===== src/rtl/spi_rx_byte_packer.sv =====
// Packs the SPI master's received-bit stream into DATA_W-bit words and buffers them
// in a first-word-fall-through FIFO with valid/ready output and sticky error flags.
module spi_rx_byte_packer #(
    parameter int DATA_W     = 8,
    parameter int FIFO_DEPTH = 4,
    parameter bit MSB_FIRST  = 1'b1
) (
    input  logic                          clk_i,
    input  logic                          rst_ni,
    input  logic                          frame_active_i,
    input  logic                          bit_valid_i,
    input  logic                          bit_i,
    input  logic                          clr_i,
    output logic [DATA_W-1:0]             byte_data_o,
    output logic                          byte_valid_o,
    input  logic                          byte_ready_i,
    output logic [$clog2(FIFO_DEPTH):0]   fifo_count_o,
    output logic                          overflow_o,
    output logic                          partial_o
);

    localparam int PTR_W = $clog2(FIFO_DEPTH);
    localparam int CNT_W = PTR_W + 1;
    localparam int BC_W  = $clog2(DATA_W);

    localparam logic [1:0] ST_IDLE    = 2'd0;
    localparam logic [1:0] ST_COLLECT = 2'd1;
    localparam logic [1:0] ST_ABORT   = 2'd2;

    logic [1:0]        state_q;
    logic              frame_prev_q;
    logic [BC_W-1:0]   bit_cnt_q;
    logic [DATA_W-1:0] shift_q;
    logic [DATA_W-1:0] shift_nxt;
    logic              word_done;
    logic              push;
    logic              pop;

    logic [DATA_W-1:0] mem [FIFO_DEPTH];
    logic [PTR_W-1:0]  wr_ptr_q;
    logic [PTR_W-1:0]  rd_ptr_q;
    logic [CNT_W-1:0]  count_q;

    // NOTE: every signal driven in always_comb is assigned on every path, so no latch is inferred.
    always_comb begin
        shift_nxt = MSB_FIRST ? {shift_q[DATA_W-2:0], bit_i} : {bit_i, shift_q[DATA_W-1:1]};
        word_done = (state_q == ST_COLLECT) && frame_active_i && bit_valid_i &&
                    (bit_cnt_q == BC_W'(DATA_W - 1));
        pop       = byte_valid_o & byte_ready_i;
        push      = word_done & ((count_q < CNT_W'(FIFO_DEPTH)) | pop);
    end

    // frame_prev resets high so a frame already active at reset release is skipped.
    // NOTE: sequential state uses non-blocking assignments so all registers update from pre-edge values.
    always_ff @(posedge clk_i or negedge rst_ni) begin
        if (!rst_ni) begin
            state_q      <= ST_IDLE;
            frame_prev_q <= 1'b1;
            bit_cnt_q    <= '0;
            shift_q      <= '0;
        end else begin
            frame_prev_q <= frame_active_i;
            case (state_q)
                ST_IDLE: begin
                    if (frame_active_i && !frame_prev_q) begin
                        shift_q   <= '0;
                        bit_cnt_q <= '0;
                        state_q   <= ST_COLLECT;
                    end
                end
                ST_COLLECT: begin
                    if (!frame_active_i) begin
                        state_q <= (bit_cnt_q != '0) ? ST_ABORT : ST_IDLE;
                    end else if (bit_valid_i) begin
                        shift_q   <= shift_nxt;
                        bit_cnt_q <= word_done ? '0 : bit_cnt_q + 1'b1;
                    end
                end
                ST_ABORT: begin
                    shift_q   <= '0;
                    bit_cnt_q <= '0;
                    state_q   <= ST_IDLE;
                end
                default: state_q <= ST_IDLE;
            endcase
        end
    end

    // NOTE: storage array has no reset; occupancy is tracked by count_q and empty output is forced to 0.
    always_ff @(posedge clk_i) begin
        if (push) begin
            mem[wr_ptr_q] <= shift_nxt;
        end
    end

    always_ff @(posedge clk_i or negedge rst_ni) begin
        if (!rst_ni) begin
            wr_ptr_q <= '0;
            rd_ptr_q <= '0;
            count_q  <= '0;
        end else begin
            if (push) wr_ptr_q <= wr_ptr_q + 1'b1;
            if (pop)  rd_ptr_q <= rd_ptr_q + 1'b1;
            case ({push, pop})
                2'b10:   count_q <= count_q + 1'b1;
                2'b01:   count_q <= count_q - 1'b1;
                default: count_q <= count_q;
            endcase
        end
    end

    // Sticky flags: a set event in the same cycle as clr_i wins.
    always_ff @(posedge clk_i or negedge rst_ni) begin
        if (!rst_ni) begin
            overflow_o <= 1'b0;
            partial_o  <= 1'b0;
        end else begin
            overflow_o <= (word_done & ~push) | (overflow_o & ~clr_i);
            partial_o  <= (state_q == ST_ABORT) | (partial_o & ~clr_i);
        end
    end

    assign byte_valid_o = (count_q != '0);
    assign byte_data_o  = byte_valid_o ? mem[rd_ptr_q] : '0;
    assign fifo_count_o = count_q;

endmodule


===== config.mk =====
export PLATFORM = ihp-sg13g2
export DESIGN_NAME = spi_rx_byte_packer
export DESIGN_NICKNAME = d
export VERILOG_FILES = /design/src/rtl/spi_rx_byte_packer.sv
export SDC_FILE = /design/constraint.sdc
export NUM_CORES = 1
export LEC_CHECK = 0
export BUFFER_PORTS_ARGS = -buffer_cell sg13g2_buf_2
export CAP_MARGIN = 10
export CORE_MARGIN = 20
export CORE_UTILIZATION = 45
export DETAILED_ROUTE_END_ITERATION = 8
export GPL_ROUTABILITY_DRIVEN = 0
export PLACE_DENSITY = 0.63
export SLEW_MARGIN = 20
export SYNTH_ARGS = -nofsm -noshare
export SYNTH_HDL_FRONTEND = slang
export SYNTH_SLANG_ARGS = --single-unit

===== constraint.sdc =====
create_clock -name clk_i -period 1.35 [get_ports clk_i]
set_input_delay 0.135 -clock clk_i [delete_from_list [all_inputs] [get_ports clk_i]]
set_output_delay 0.135 -clock clk_i [all_outputs]
set_load 0.1 [all_outputs]

* Word-level counts from Yosys, hierarchy flattened
Memory sizes are Yosys's and may differ from the RTL's.
Cells that the tools add are included.
** Storage, ports and cells
- Memories kept :: 1
- Output and inout bits :: 14
- Logic and storage cells :: 64
- Bits of input ports :: 7
- Flip-flop bits (word level) :: 22
- Memory bits (writable) :: 32
** Cells by class
- Order comparisons :: 1
- Mux-type cells :: 17
- Bitwise gates (word level) :: 10
- Reductions and logical operators :: 12
- Add/subtract/negate cells :: 5
- Eq/ne operators :: 9
** Memories
- mem :: depth 4, width 8, read ports 1, clocked after Yosys merged registers in 0, wr ports 1, RTL line 39 : logic [DATA_W-1:0] mem [FIFO_DEPTH];
** Operator list (count)
- $mux 7 :: 3
- $pmux 7 s3 :: 1
- $mux 3 :: 4
- $pmux 3 s3 :: 1
- $reduce_bool 3->1 :: 3
- $mux 8 :: 1
- $ne 2x2->1 const B :: 4
- $add 3x1->3 const B :: 2
- $mux 2 :: 3
- $pmux 3 s2 :: 1
- $and 1x1->1 :: 5
- $add 2x1->2 const B :: 2
- $eq 2x1->1 const B :: 2
- $eq 2x2->1 const B :: 2
- $logic_and 1x1->1 :: 4
- $pmux 2 s2 :: 1
- $reduce_and 4->1 :: 1
- $eq 3x3->1 const B :: 1
- $lt 3x3->1 const B :: 1
- $or 1x1->1 :: 3
- $sub 3x1->3 const B :: 1
- $logic_not 2->1 :: 1
- $mux 1 :: 2
- $not 1->1 :: 2
- other kinds (3) :: 3

* Depth between registers and ports, before layout
Gate-level depths: netlist of the first run.
- Word-level depth :: 8
- Gate-level depth with buffers :: 7
- Mapped depth without buffers :: 5

* Worst setup path after synthesis of the first run
OpenSTA, ideal clock, no wires.
- Kind :: reg-to-output
- Start point :: register count_q[1] (netlist: fifo_count_o[1])
- End point :: output byte_data_o[0]
- Slack :: -0.352 ns
- Cell stages (with the launch flop) :: 4
- Required time :: 1.215 ns
- Arrival time :: 1.567 ns
- Cell sequence :: dfrbpq_1 or3_1 buf_1 and2_1
** Between the ends
- Word-level cells in the longest chain between the ends :: 2
** Ends and longest elaborated chain
- start: declaration :: RTL line 42 : logic [CNT_W-1:0] count_q;
- start signal: assignment :: RTL line 105 : 2'b10: count_q <= count_q + 1'b1;
- start signal: assignment :: RTL line 106 : 2'b01: count_q <= count_q - 1'b1;
- start signal: assignment :: RTL line 107 : default: count_q <= count_q;
- $reduce_bool 3->1 :: RTL line 123 : assign byte_valid_o = (count_q != '0);
- via byte_valid_o :: RTL line 15 : output logic byte_valid_o,
- $mux 8 :: RTL line 124 : assign byte_data_o = byte_valid_o ? mem[rd_ptr_q] : '0;
- end: declaration :: RTL line 14 : output logic [DATA_W-1:0] byte_data_o,
The timed path passes the listed nets, and every way through them passes these cells.

* Worst setup path in the final report of the first run
- Start point :: register state_q[1]
- End point :: memory mem[1][2]
** Between the ends
- Word-level cells in the longest chain between the ends :: 7
** Ends and longest elaborated chain
- start: declaration :: RTL line 30 : logic [1:0] state_q;
- start signal: assignment :: RTL line 73 : state_q <= (bit_cnt_q != '0) ? ST_ABORT : ST_IDLE;
- $eq 2x1->1 :: RTL line 47 : word_done = (state_q == ST_COLLECT) && frame_active_i && bit_valid_i &&
- $logic_and 1x1->1 (3 in series) :: RTL line 47
- $and 1x1->1 :: RTL line 50 : push = word_done & ((count_q < CNT_W'(FIFO_DEPTH)) | pop);
- $mux 1 :: RTL line 91 : if (push) begin
- $mux 1 (not written as such) :: RTL line 92 : mem[wr_ptr_q] <= shift_nxt;
- end: declaration :: RTL line 39
Every way passes these cells.

==> results of run 1 <==
[power breakdown]
part / total, mW / internal, mW / switching [mW]
Clock: 0.642 / 0.292 / 0.350
Sequential: 2.30 / 2.24 / 0.0583
Combinational: 0.494 / 0.323 / 0.171
Total: 3.43 / 2.86 / 0.579
[per-stage QoR]
stage | power (mW) | area [µm²]
2_1_floorplan | 2.719 | 4759
3_3_place_gp | 2.828 | 5013
3_5_place_dp | 2.832 | 5013
4_1_cts | 3.454 | 5191
5_1_grt | 3.535 | 5235
6_report | 3.435 | 5235
[flip-flops by register name, summed over array words and instances (netlist names)]
name	cells
bit_cnt_q	3
fifo_count_o	3
frame_prev_q	1
mem	32
overflow_o	1
partial_o	1
rd_ptr_q	2
shift_q	7
state_q	2
wr_ptr_q	2
[routing by layer]
layer,vias to the layer above,share of wire
Metal3,2,0.46
Metal1,863,-
Metal2,688,0.54
Metal4,0,0.00047
Metal5,-,0
[placed cells by master (no fill, tap or decap), types with 2 or more instances in the layout]
| master | n |
|---|---|
| mux4_1 | 8 |
| and2_2 | 8 |
| dfrbpq_2 | 3 |
| a21oi_1 | 10 |
| nor2_1 | 3 |
| dfrbpq_1 | 51 |
| nand3_1 | 3 |
| buf_2 | 15 |
| nand2b_1 | 3 |
| xnor2_1 | 3 |
| or3_1 | 3 |
| mux2_1 | 34 |
| nand2_1 | 19 |
| buf_4 | 18 |
| o21ai_1 | 10 |
| inv_1 | 7 |
| tiehi | 32 |
| a21o_1 | 2 |
| nor3_1 | 5 |
| nor2b_1 | 6 |
| buf_1 | 18 |
[final cells by class]
class	instances	area [µm²]	area share
flip-flops and latches	54	2651	0.5064
multi-input cells	128	1762	0.3366
repair buffers	38	384.7	0.07348
tie cells	32	232.2	0.04437
clock buffers	14	166.9	0.03189
inverters	5	27.22	0.005199
clock inverters	2	10.89	0.002080
[worst paths after layout]
check                                     from      endpoint  slack, ns
max in group asynchronous               rst_ni    shift_q[1]       0.92
worst max-delay path                state_q[1]     mem[1][2]       0.09
min in group asynchronous               rst_ni    state_q[1]       0.14
worst max register to register      state_q[1]     mem[1][2]       0.09
worst min-delay path            frame_active_i  frame_prev_q       0.07
worst min register to register     rd_ptr_q[0]   rd_ptr_q[0]       0.30
[worst reg2reg max path, stage by stage, from the launching register on]
cell and delay, ns:
dfrbpq_1 0.21, nand2b_2 0.15, nor4_2 0.23, nand2_1 0.12, or2_1 0.25, mux2_1 0.18
[cell families (layout without fill, tap and decap cells)]
group	Yosys count	count (layout)	share of synthesized area
compound gates	24	24	0.05227
xor+xnor	4	4	0.01287
buf+inv	14	59	0.02493
flops	54	54	0.5862
mux	42	42	0.2043
other cells	1	32	0.001608
simple gates	58	58	0.1178
==> qor.yml, run 1 <==
status: "completed"
crit_required_ns: 1.47
place_ws_ns: 0.07531
rr_worst_depth: 5
finalCriticalPeriod_ns: 1.259
gr-usage-metal4: 0
slew_violations: 0
ys_seq_area_frac: 0.5862
clk_path_buf_depth: 2
via_per_inst: 5.689
critPathTopFamily: "simple AND/OR/NAND/NOR gates"
busiest_layer: "Metal2"
die_area_um2: 19640
cts_buffers: 9
slew_headroom: 0.9033
htree_levels: 3
wl_metal2_um: 3442
die_h_um: 140.1
p_per_area_nw_per_um2: 656.1
crit_cells: 5
setup_slack_ns: 0.09052
path_max_fanout: 8
antenna_found_initial: 0
worstHoldPathType: "primary input to flop"
clkTransAtPathRegs_ns: 0.05
rows: 25
placeableCoreArea_um2: 9435
fmaxAchievable_ghz: 0.7940
n_fill_cell: 501
yosysMostFrequentCell: "dfrbpq_1"
crit_path_start_kind: "flop"
grt_pass1_vias: 1683
holdBufCountCts: 0
cp-end-kind: "flop"
drtAntennaViolNets: 0
worstPathCellList: "nand2b_2 > nor4_2 > nand2_1 > or2_1 > mux2_1"
hold_viol: 0
synthCells: 197
arrival_ns: 1.38
fin_util: 0.5548
worstMarginPinSlew_ns: 0.2426
clock_latency_ns: 0.24
metal2_usage: 0.1177
synth_top_area_cell: "dfrbpq_1"
areaGrowthSynthToFinish_pct: 16.00
synth-main-ff-cell: "dfrbpq_1"
drv_cap: 0
skew_ns: 0.005547
place_inst: 257
wl_per_cell_um: 23.33
cts_tree: "built"
vdd_drop_max_mv: 7.180
ys_top_cells_by_count: "54 x dfrbpq_1, 34 x mux2_1, 19 x nand2_1"
tap_cells: 0
routed-wl-metal4_um: 3
synthTopCellsByArea: "dfrbpq_1 59%, mux2_1 14%, mux4_1 6.8%"
grt-ovfl-total: 0
metal3_length_um: 2922
ys_types: 31
drc_errors: 0
fin_cells: 273
grt_util_metal3: 0.07811
rsz0062_at_grt: "no"
crit_buf_inv: 0
vias: 1553
initial_core_util: 0.4783
syn_area_um2: 4512
slowest_stage: "or2_1"
synth-seq-cells: 54
criticalPathCategory: "flop to flop"
post_cts_resized: 0
post-dp-hpwl_um: 4733
grt_max_degree: 9
syn_area_per_cell_um2: 22.91
fin_tns_setup_ns: 0
finalNetCount: 275
hold_slack_ns: 0.06517
root_buffer: "buf_4"
die_w_um: 140.1
finalWirelength_um: 6368
worstHoldPathCells: 2
clock_sinks: 54
drive_gt1_frac: 0.1832
ys_warn_count: 1
power.leakage_nw: 290.4
grt_pass1_wl_um: 10250
setup_viol: 0
diodes: 0
grt_use_total: 0.04776
pin_count: 21
first_iter_violations: 93
critical-path-max-stage-delay_ns: 0.25
io_buffers: 20
synth_top_area_share: 0.5862
drv_fanout: 0
period_share: 0.9329
firstDrtPassIters: 3
cts_setup_buffers: 0
Note: power is estimated with default switching activity, not from simulation.
==> inputs of run 2 (changes only) <==
CORE_UTILIZATION = 34   (was 45)
PLACE_DENSITY = 0.49   (was 0.63)
==> run 2 against run 1 <==
Effect of this change:
- register-to-register slack improved by 0.02 ns
- largest power group unchanged
- largest cell class unchanged
- sequential power about the same
- maximum frequency decreased by 0.91%
- worst hold slack worse by 0.0091 ns
- utilization down 14 points
- critical endpoint is now byte_data_o[6]
- power hardly changed
- via count is 0.32% higher
==> qor.yml, run 2 (synthesis gave the netlist of run 1 again) <==
grt_use_total: 0.04245  # was 0.04776
grt_pass1_vias: 1709  # was 1,683
slowest_stage: "mux4_1"  # was or2_1
mostFrequentLayoutCells: "51 x dfrbpq_1, 34 x mux2_1, 32 x tiehi"  # unchanged
path_max_fanout: 8  # unchanged
top_regs: "mem: 32 flops, shift_q: 7 flops"  # unchanged
slew_headroom: 0.9058  # was 0.9033
wl_per_cell_um: 24.96  # was 23.33 µm
setup_viol: 0  # unchanged
io_buffers: 20  # unchanged
drc_errors: 0  # unchanged
grt_max_degree: 9  # unchanged
clkTransAtPathRegs_ns: 0.05  # about the same
cts_tree: "built"  # unchanged
drtAntennaViolNets: 0  # unchanged
first_iter_violations: 41  # was 93
power.leakage_nw: 482.6  # was 290.4 nW
finalWirelength_um: 6915  # was 6368 µm
hold_slack_ns: 0.05605  # was 0.06517 ns
areaGrowthSynthToFinish_pct: 16.37  # was 16.00%
layout_commonest_cell: "dfrbpq_1"  # unchanged
gr-usage-metal4: 0  # unchanged
metal2_usage: 0.1071  # was 0.1177
worstHoldPathType: "primary input to flop"  # unchanged
slew_violations: 0  # unchanged
tap_cells: 0  # unchanged
post-dp-hpwl_um: 5073  # was 4733 µm
initial_core_util: 0.3588  # was 0.4783
critical-path-max-stage-delay_ns: 0.26  # was 0.25 ns
grt_util_metal3: 0.06745  # was 0.07811
clock_sinks: 54  # unchanged
holdBufCountCts: 0  # unchanged
rows: 29  # was 25
htree_levels: 3  # unchanged
drv_cap: 0  # unchanged
p_per_area_nw_per_um2: 653.4  # was 656.1 nW/µm²
worstMarginPinSlew_ns: 0.2362  # was 0.2426 ns
arrival_ns: 1.14  # was 1.38 ns
largest-register: "mem"  # unchanged
via_per_inst: 5.625  # was 5.689
vias: 1558  # was 1,553
fmaxAchievable_ghz: 0.7868  # was 0.7940 GHz
pin_count: 21  # unchanged
finalCriticalPeriod_ns: 1.271  # was 1.259 ns
crit_required_ns: 1.22  # was 1.47 ns
root_buffer: "buf_4"  # unchanged
rsz0062_at_grt: "no"  # unchanged
finalNetCount: 279  # was 275
criticalPathCategory: "flop to output port"  # was flop to flop
die_area_um2: 24090  # was 19,640 µm²
clk_path_buf_depth: 2  # unchanged
skew_ns: 0.006971  # was 0.005547 ns
grt-ovfl-total: 0  # unchanged
placed_area_um2: 5019  # was 5013 µm²
busiest_layer: "Metal2"  # unchanged
largest_register_ffs: 32  # unchanged
cp-end-kind: "output port"  # was flop
critPathTopFamily: "buffers and inverters"  # was simple AND/OR/NAND/NOR gates
fin_tns_setup_ns: 0  # unchanged
drive_gt1_frac: 0.1841  # was 0.1832
rrSetupSlack_ns: 0.11  # was 0.09 ns
status: "completed"  # unchanged
design_area_um2: 5251  # was 5235 µm²
antenna_found_initial: 0  # unchanged
period_share: 0.9415  # was 0.9329
die_w_um: 155.2  # was 140.1 µm
placeableCoreArea_um2: 12580  # was 9435 µm²
firstDrtPassIters: 4  # was 3
grt_pass1_wl_um: 10980  # was 10,250 µm
drv_fanout: 0  # unchanged
crit_path_start_kind: "flop"  # unchanged
cp_common_cell: "buf_4"
clock_latency_ns: 0.24  # about the same
diodes: 0  # unchanged
hold_viol: 0  # unchanged
cts_buffers: 9  # unchanged
crit_buf_inv: 2  # was 0
vdd_drop_max_mv: 5.036  # was 7.180 mV
worstPathCellList: "buf_4 > mux4_1 > and2_2 > buf_4"  # was nand2b_2 > nor4_2 > nand2_1 > or2_1 > mux2_1
die_h_um: 155.2  # was 140.1 µm
==> run 2: cell types whose count changed in the layout (fill, tap and decap cells not counted), sizes merged <==
cell	change
buf	+4
==> run 2: where the power goes <==
part / internal [mW] / switching [mW]
clock network: 0.292 / 0.357
registers: 2.24 / 0.0494
logic: 0.306 / 0.187
total: 2.84 / 0.593
==> run 2: area by class of cell <==
cell class	instances	area, µm²
Clock buffer	14	166.9
Clock inverter	2	10.89
Fill cell	759	7325
Inverter	5	27.22
Multi-Input combinational cell	128	1765
Sequential cell	54	2651
Tie cell	32	232.2
Timing Repair Buffer	42	397.4
==> run 2: per-layer routing <==
layer,share of wire,wire (µm)
Metal2,0.55,3797
Metal3,0.45,3082
Metal4,0.0051,35
Metal5,0,0
==> run 2: final timing paths <==
kind / startpoint / to / cells after the start
min: frame_active_i / frame_prev_q / 2
min reg2reg: rd_ptr_q[0] / rd_ptr_q[0] / 1
max in group asynchronous: rst_ni / fifo_count_o[2] / 2
min in group asynchronous: rst_ni / overflow_o / 2
max: rd_ptr_q[0] / byte_data_o[6] / 4
max reg2reg: bit_cnt_q[2] / mem[0][2] / 6
==> run 2: metrics by stage <==
| step | setup WS [ns] | power, mW | util | std cells |
|---|---|---|---|---|
| final | 0.07900 | 3.431 | 0.4175 | 277 |
| after global routing | 0.0009578 | 3.553 | 0.4175 | 277 |
| after CTS | 0.003070 | 3.462 | 0.4132 | 276 |
| after detailed placement | 0.02945 | 2.821 | 0.3991 | 260 |
| after global placement | 0.05341 | 2.819 | 0.3991 | 260 |
| after floorplan | 0.1486 | 2.719 | - | 228 |
==> run 2: what timing repair did <==
| item | in CTS | in global routing |
|---|---|---|
| setup buffers | 0 | 1 |
| hold endpoints to repair | 0 | 0 |
| resized for setup | 0 | 10 |
| endpoints found under the setup margin | 0 | 24 |
==> inputs of run 3 (changes only) <==
CORE_UTILIZATION = 63   (was 34)
PLACE_DENSITY = 0.84   (was 0.49)
clock period = 1.5 ns   (was 1.35 ns; I/O delays follow)
==> run 3 against run 2 <==
Effect of this change:
- worst hold slack better by 0.034 ns
- utilization up 35 points
- wire length down 5.3%
- die area down 36%
- setup slack better by 0.043 ns
- register-to-register slack about the same
- critical endpoint is now mem[0][6]
- highest routed layer unchanged
==> qor.yml, run 3 (synthesis gave the netlist of run 1 again) <==
status: "completed"  # unchanged
criticalPathCategory: "flop to flop"  # was flop to output port
via_per_inst: 6.053  # was 5.625
clkTransAtPathRegs_ns: 0.05  # about the same
grt_max_degree: 9  # unchanged
crit_path_start_kind: "flop"  # unchanged
cts_buffers: 9  # unchanged
cts_setup_buffers: 0  # unchanged
drive_gt1_frac: 0.1667  # was 0.1841
firstDrtPassIters: 4  # unchanged
cp-end-kind: "flop"  # was output port
diodes: 0  # unchanged
routed-wl-metal4_um: 65  # was 35 µm
grt_pass1_vias: 1637  # was 1,709
grt_use_total: 0.05985  # was 0.04245
clk_path_buf_depth: 2  # unchanged
rsz0062_at_grt: "no"  # unchanged
placeableCoreArea_um2: 6668  # was 12,580 µm²
antenna_found_initial: 0  # unchanged
rows: 21  # was 29
die_w_um: 124.6  # was 155.2 µm
holdBufCountCts: 0  # unchanged
drc_errors: 0  # unchanged
finalNetCount: 271  # was 279
post_cts_resized: 0  # unchanged
vias: 1598  # was 1,558
drtAntennaViolNets: 0  # unchanged
top_regs: "mem: 32 flops, shift_q: 7 flops"  # unchanged
n_fill_cell: 263  # was 759
root_buffer: "buf_4"  # unchanged
mostFrequentLayoutCells: "54 x dfrbpq_1, 34 x mux2_1, 32 x tiehi"  # was 51 x dfrbpq_1, 34 x mux2_1, 32 x tiehi
post-dp-hpwl_um: 4812  # was 5073 µm
die_area_um2: 15530  # was 24,090 µm²
tap_cells: 0  # unchanged
hold_viol: 0  # unchanged
skew_ns: 0.006737  # was 0.006971 ns
wl_per_cell_um: 24.81  # was 24.96 µm
clock_latency_ns: 0.23  # was 0.24 ns
first_iter_violations: 72  # was 41
die_h_um: 124.6  # was 155.2 µm
layout_commonest_cell: "dfrbpq_1"  # unchanged
largest_register_ffs: 32  # unchanged
cts_tree: "built"  # unchanged
power.leakage_nw: 126.4  # was 482.6 nW
wl_metal2_um: 3725  # was 3797 µm
vdd_drop_max_mv: 5.831  # was 5.036 mV
grt_pass1_wl_um: 10300  # was 10,980 µm
clock_sinks: 54  # unchanged
slew_violations: 0  # unchanged
worstHoldPathType: "primary input to flop"  # unchanged
drv_cap: 0  # unchanged
fin_tns_setup_ns: 0  # unchanged
setup_viol: 0  # unchanged
largest-register: "mem"  # unchanged
areaGrowthSynthToFinish_pct: 13.03  # was 16.37%
io_buffers: 20  # unchanged
fmaxAchievable_ghz: 0.7258
finalCriticalPeriod_ns: 1.378
pin_count: 21  # unchanged
slew_headroom: 0.8949  # was 0.9058
p_per_area_nw_per_um2: 589.9  # was 653.4 nW/µm²
place_inst: 253  # was 260
grt-ovfl-total: 0  # unchanged
fin_cells: 264  # was 277
htree_levels: 3  # unchanged
finalWirelength_um: 6550  # was 6915 µm
metal3_length_um: 2759  # was 3082 µm
path_max_fanout: 8  # unchanged
worstMarginPinSlew_ns: 0.2634  # was 0.2362 ns
arrival_ns: 1.49  # was 1.14 ns
period_share: 0.9185
initial_core_util: 0.6767  # was 0.3588
crit_required_ns: 1.61  # was 1.22 ns
drv_fanout: 0  # unchanged
run 3: final timing paths:
kind / startpoint / endpoint / slack, ns / cells past startpoint
setup / recovery: bit_cnt_q[2] / mem[0][6] / 0.12 / 6
hold / removal: frame_active_i / frame_prev_q / 0.09 / 2
setup reg to reg: bit_cnt_q[2] / mem[0][6] / 0.12 / 6
hold reg to reg: partial_o / partial_o / 0.31 / 2
max in group asynchronous: rst_ni / shift_q[0] / 1.10 / 2
min in group asynchronous: rst_ni / shift_q[6] / 0.10 / 1
run 3: metal layers:
layer   global-route usage  part of all wire  vias up
Metal4                   0            0.0099        0
Metal1                   -                 -      848
Metal3             0.08673              0.42       23
Metal5                   0                 0        -
Metal2              0.1623              0.57      727
run 3: final cells by class:
type / instances / area (µm²) / area share
Multi-Input combinational cell: 128 / 1762 / 0.3454
Inverter: 5 / 27.22 / 0.005336
Tie cell: 32 / 232.2 / 0.04554
Timing Repair Buffer: 34 / 292.1 / 0.05727
Clock inverter: 2 / 10.89 / 0.002134
Clock buffer: 9 / 130.6 / 0.02561
Sequential cell: 54 / 2645 / 0.5187
run 3: report_power, final:
| group | switching, mW | internal (mW) | total [mW] |
|---|---|---|---|
| Combinational | 0.144 | 0.270 | 0.414 |
| Clock | 0.288 | 0.225 | 0.514 |
| Sequential | 0.0639 | 2.02 | 2.08 |
| Total | 0.496 | 2.51 | 3.01 |
run 3: worst max-delay path, cell delays in order, from the launching register on:
cell and delay [ns]:
dfrbpq_1 0.23, nand3_1 0.17, nor4_2 0.24, nor2b_2 0.19, nand2b_1 0.06, buf_1 0.19
mux2_1 0.18
run 3: per-stage QoR:
stage	worst slack (ns)	total power [mW]	hold slack [ns]	util	area (µm²)
after floorplan	0.07929	2.446	0.2087	-	4754
after global placement	0.2137	2.513	0.2842	0.7437	4959
after detailed placement	0.1534	2.524	0.2955	0.7437	4959
after CTS	0.1261	3.019	0.08679	0.7649	5100
after global routing	0.03782	3.088	0.08453	0.7649	5100
final	0.1222	3.009	0.09023	0.7649	5100
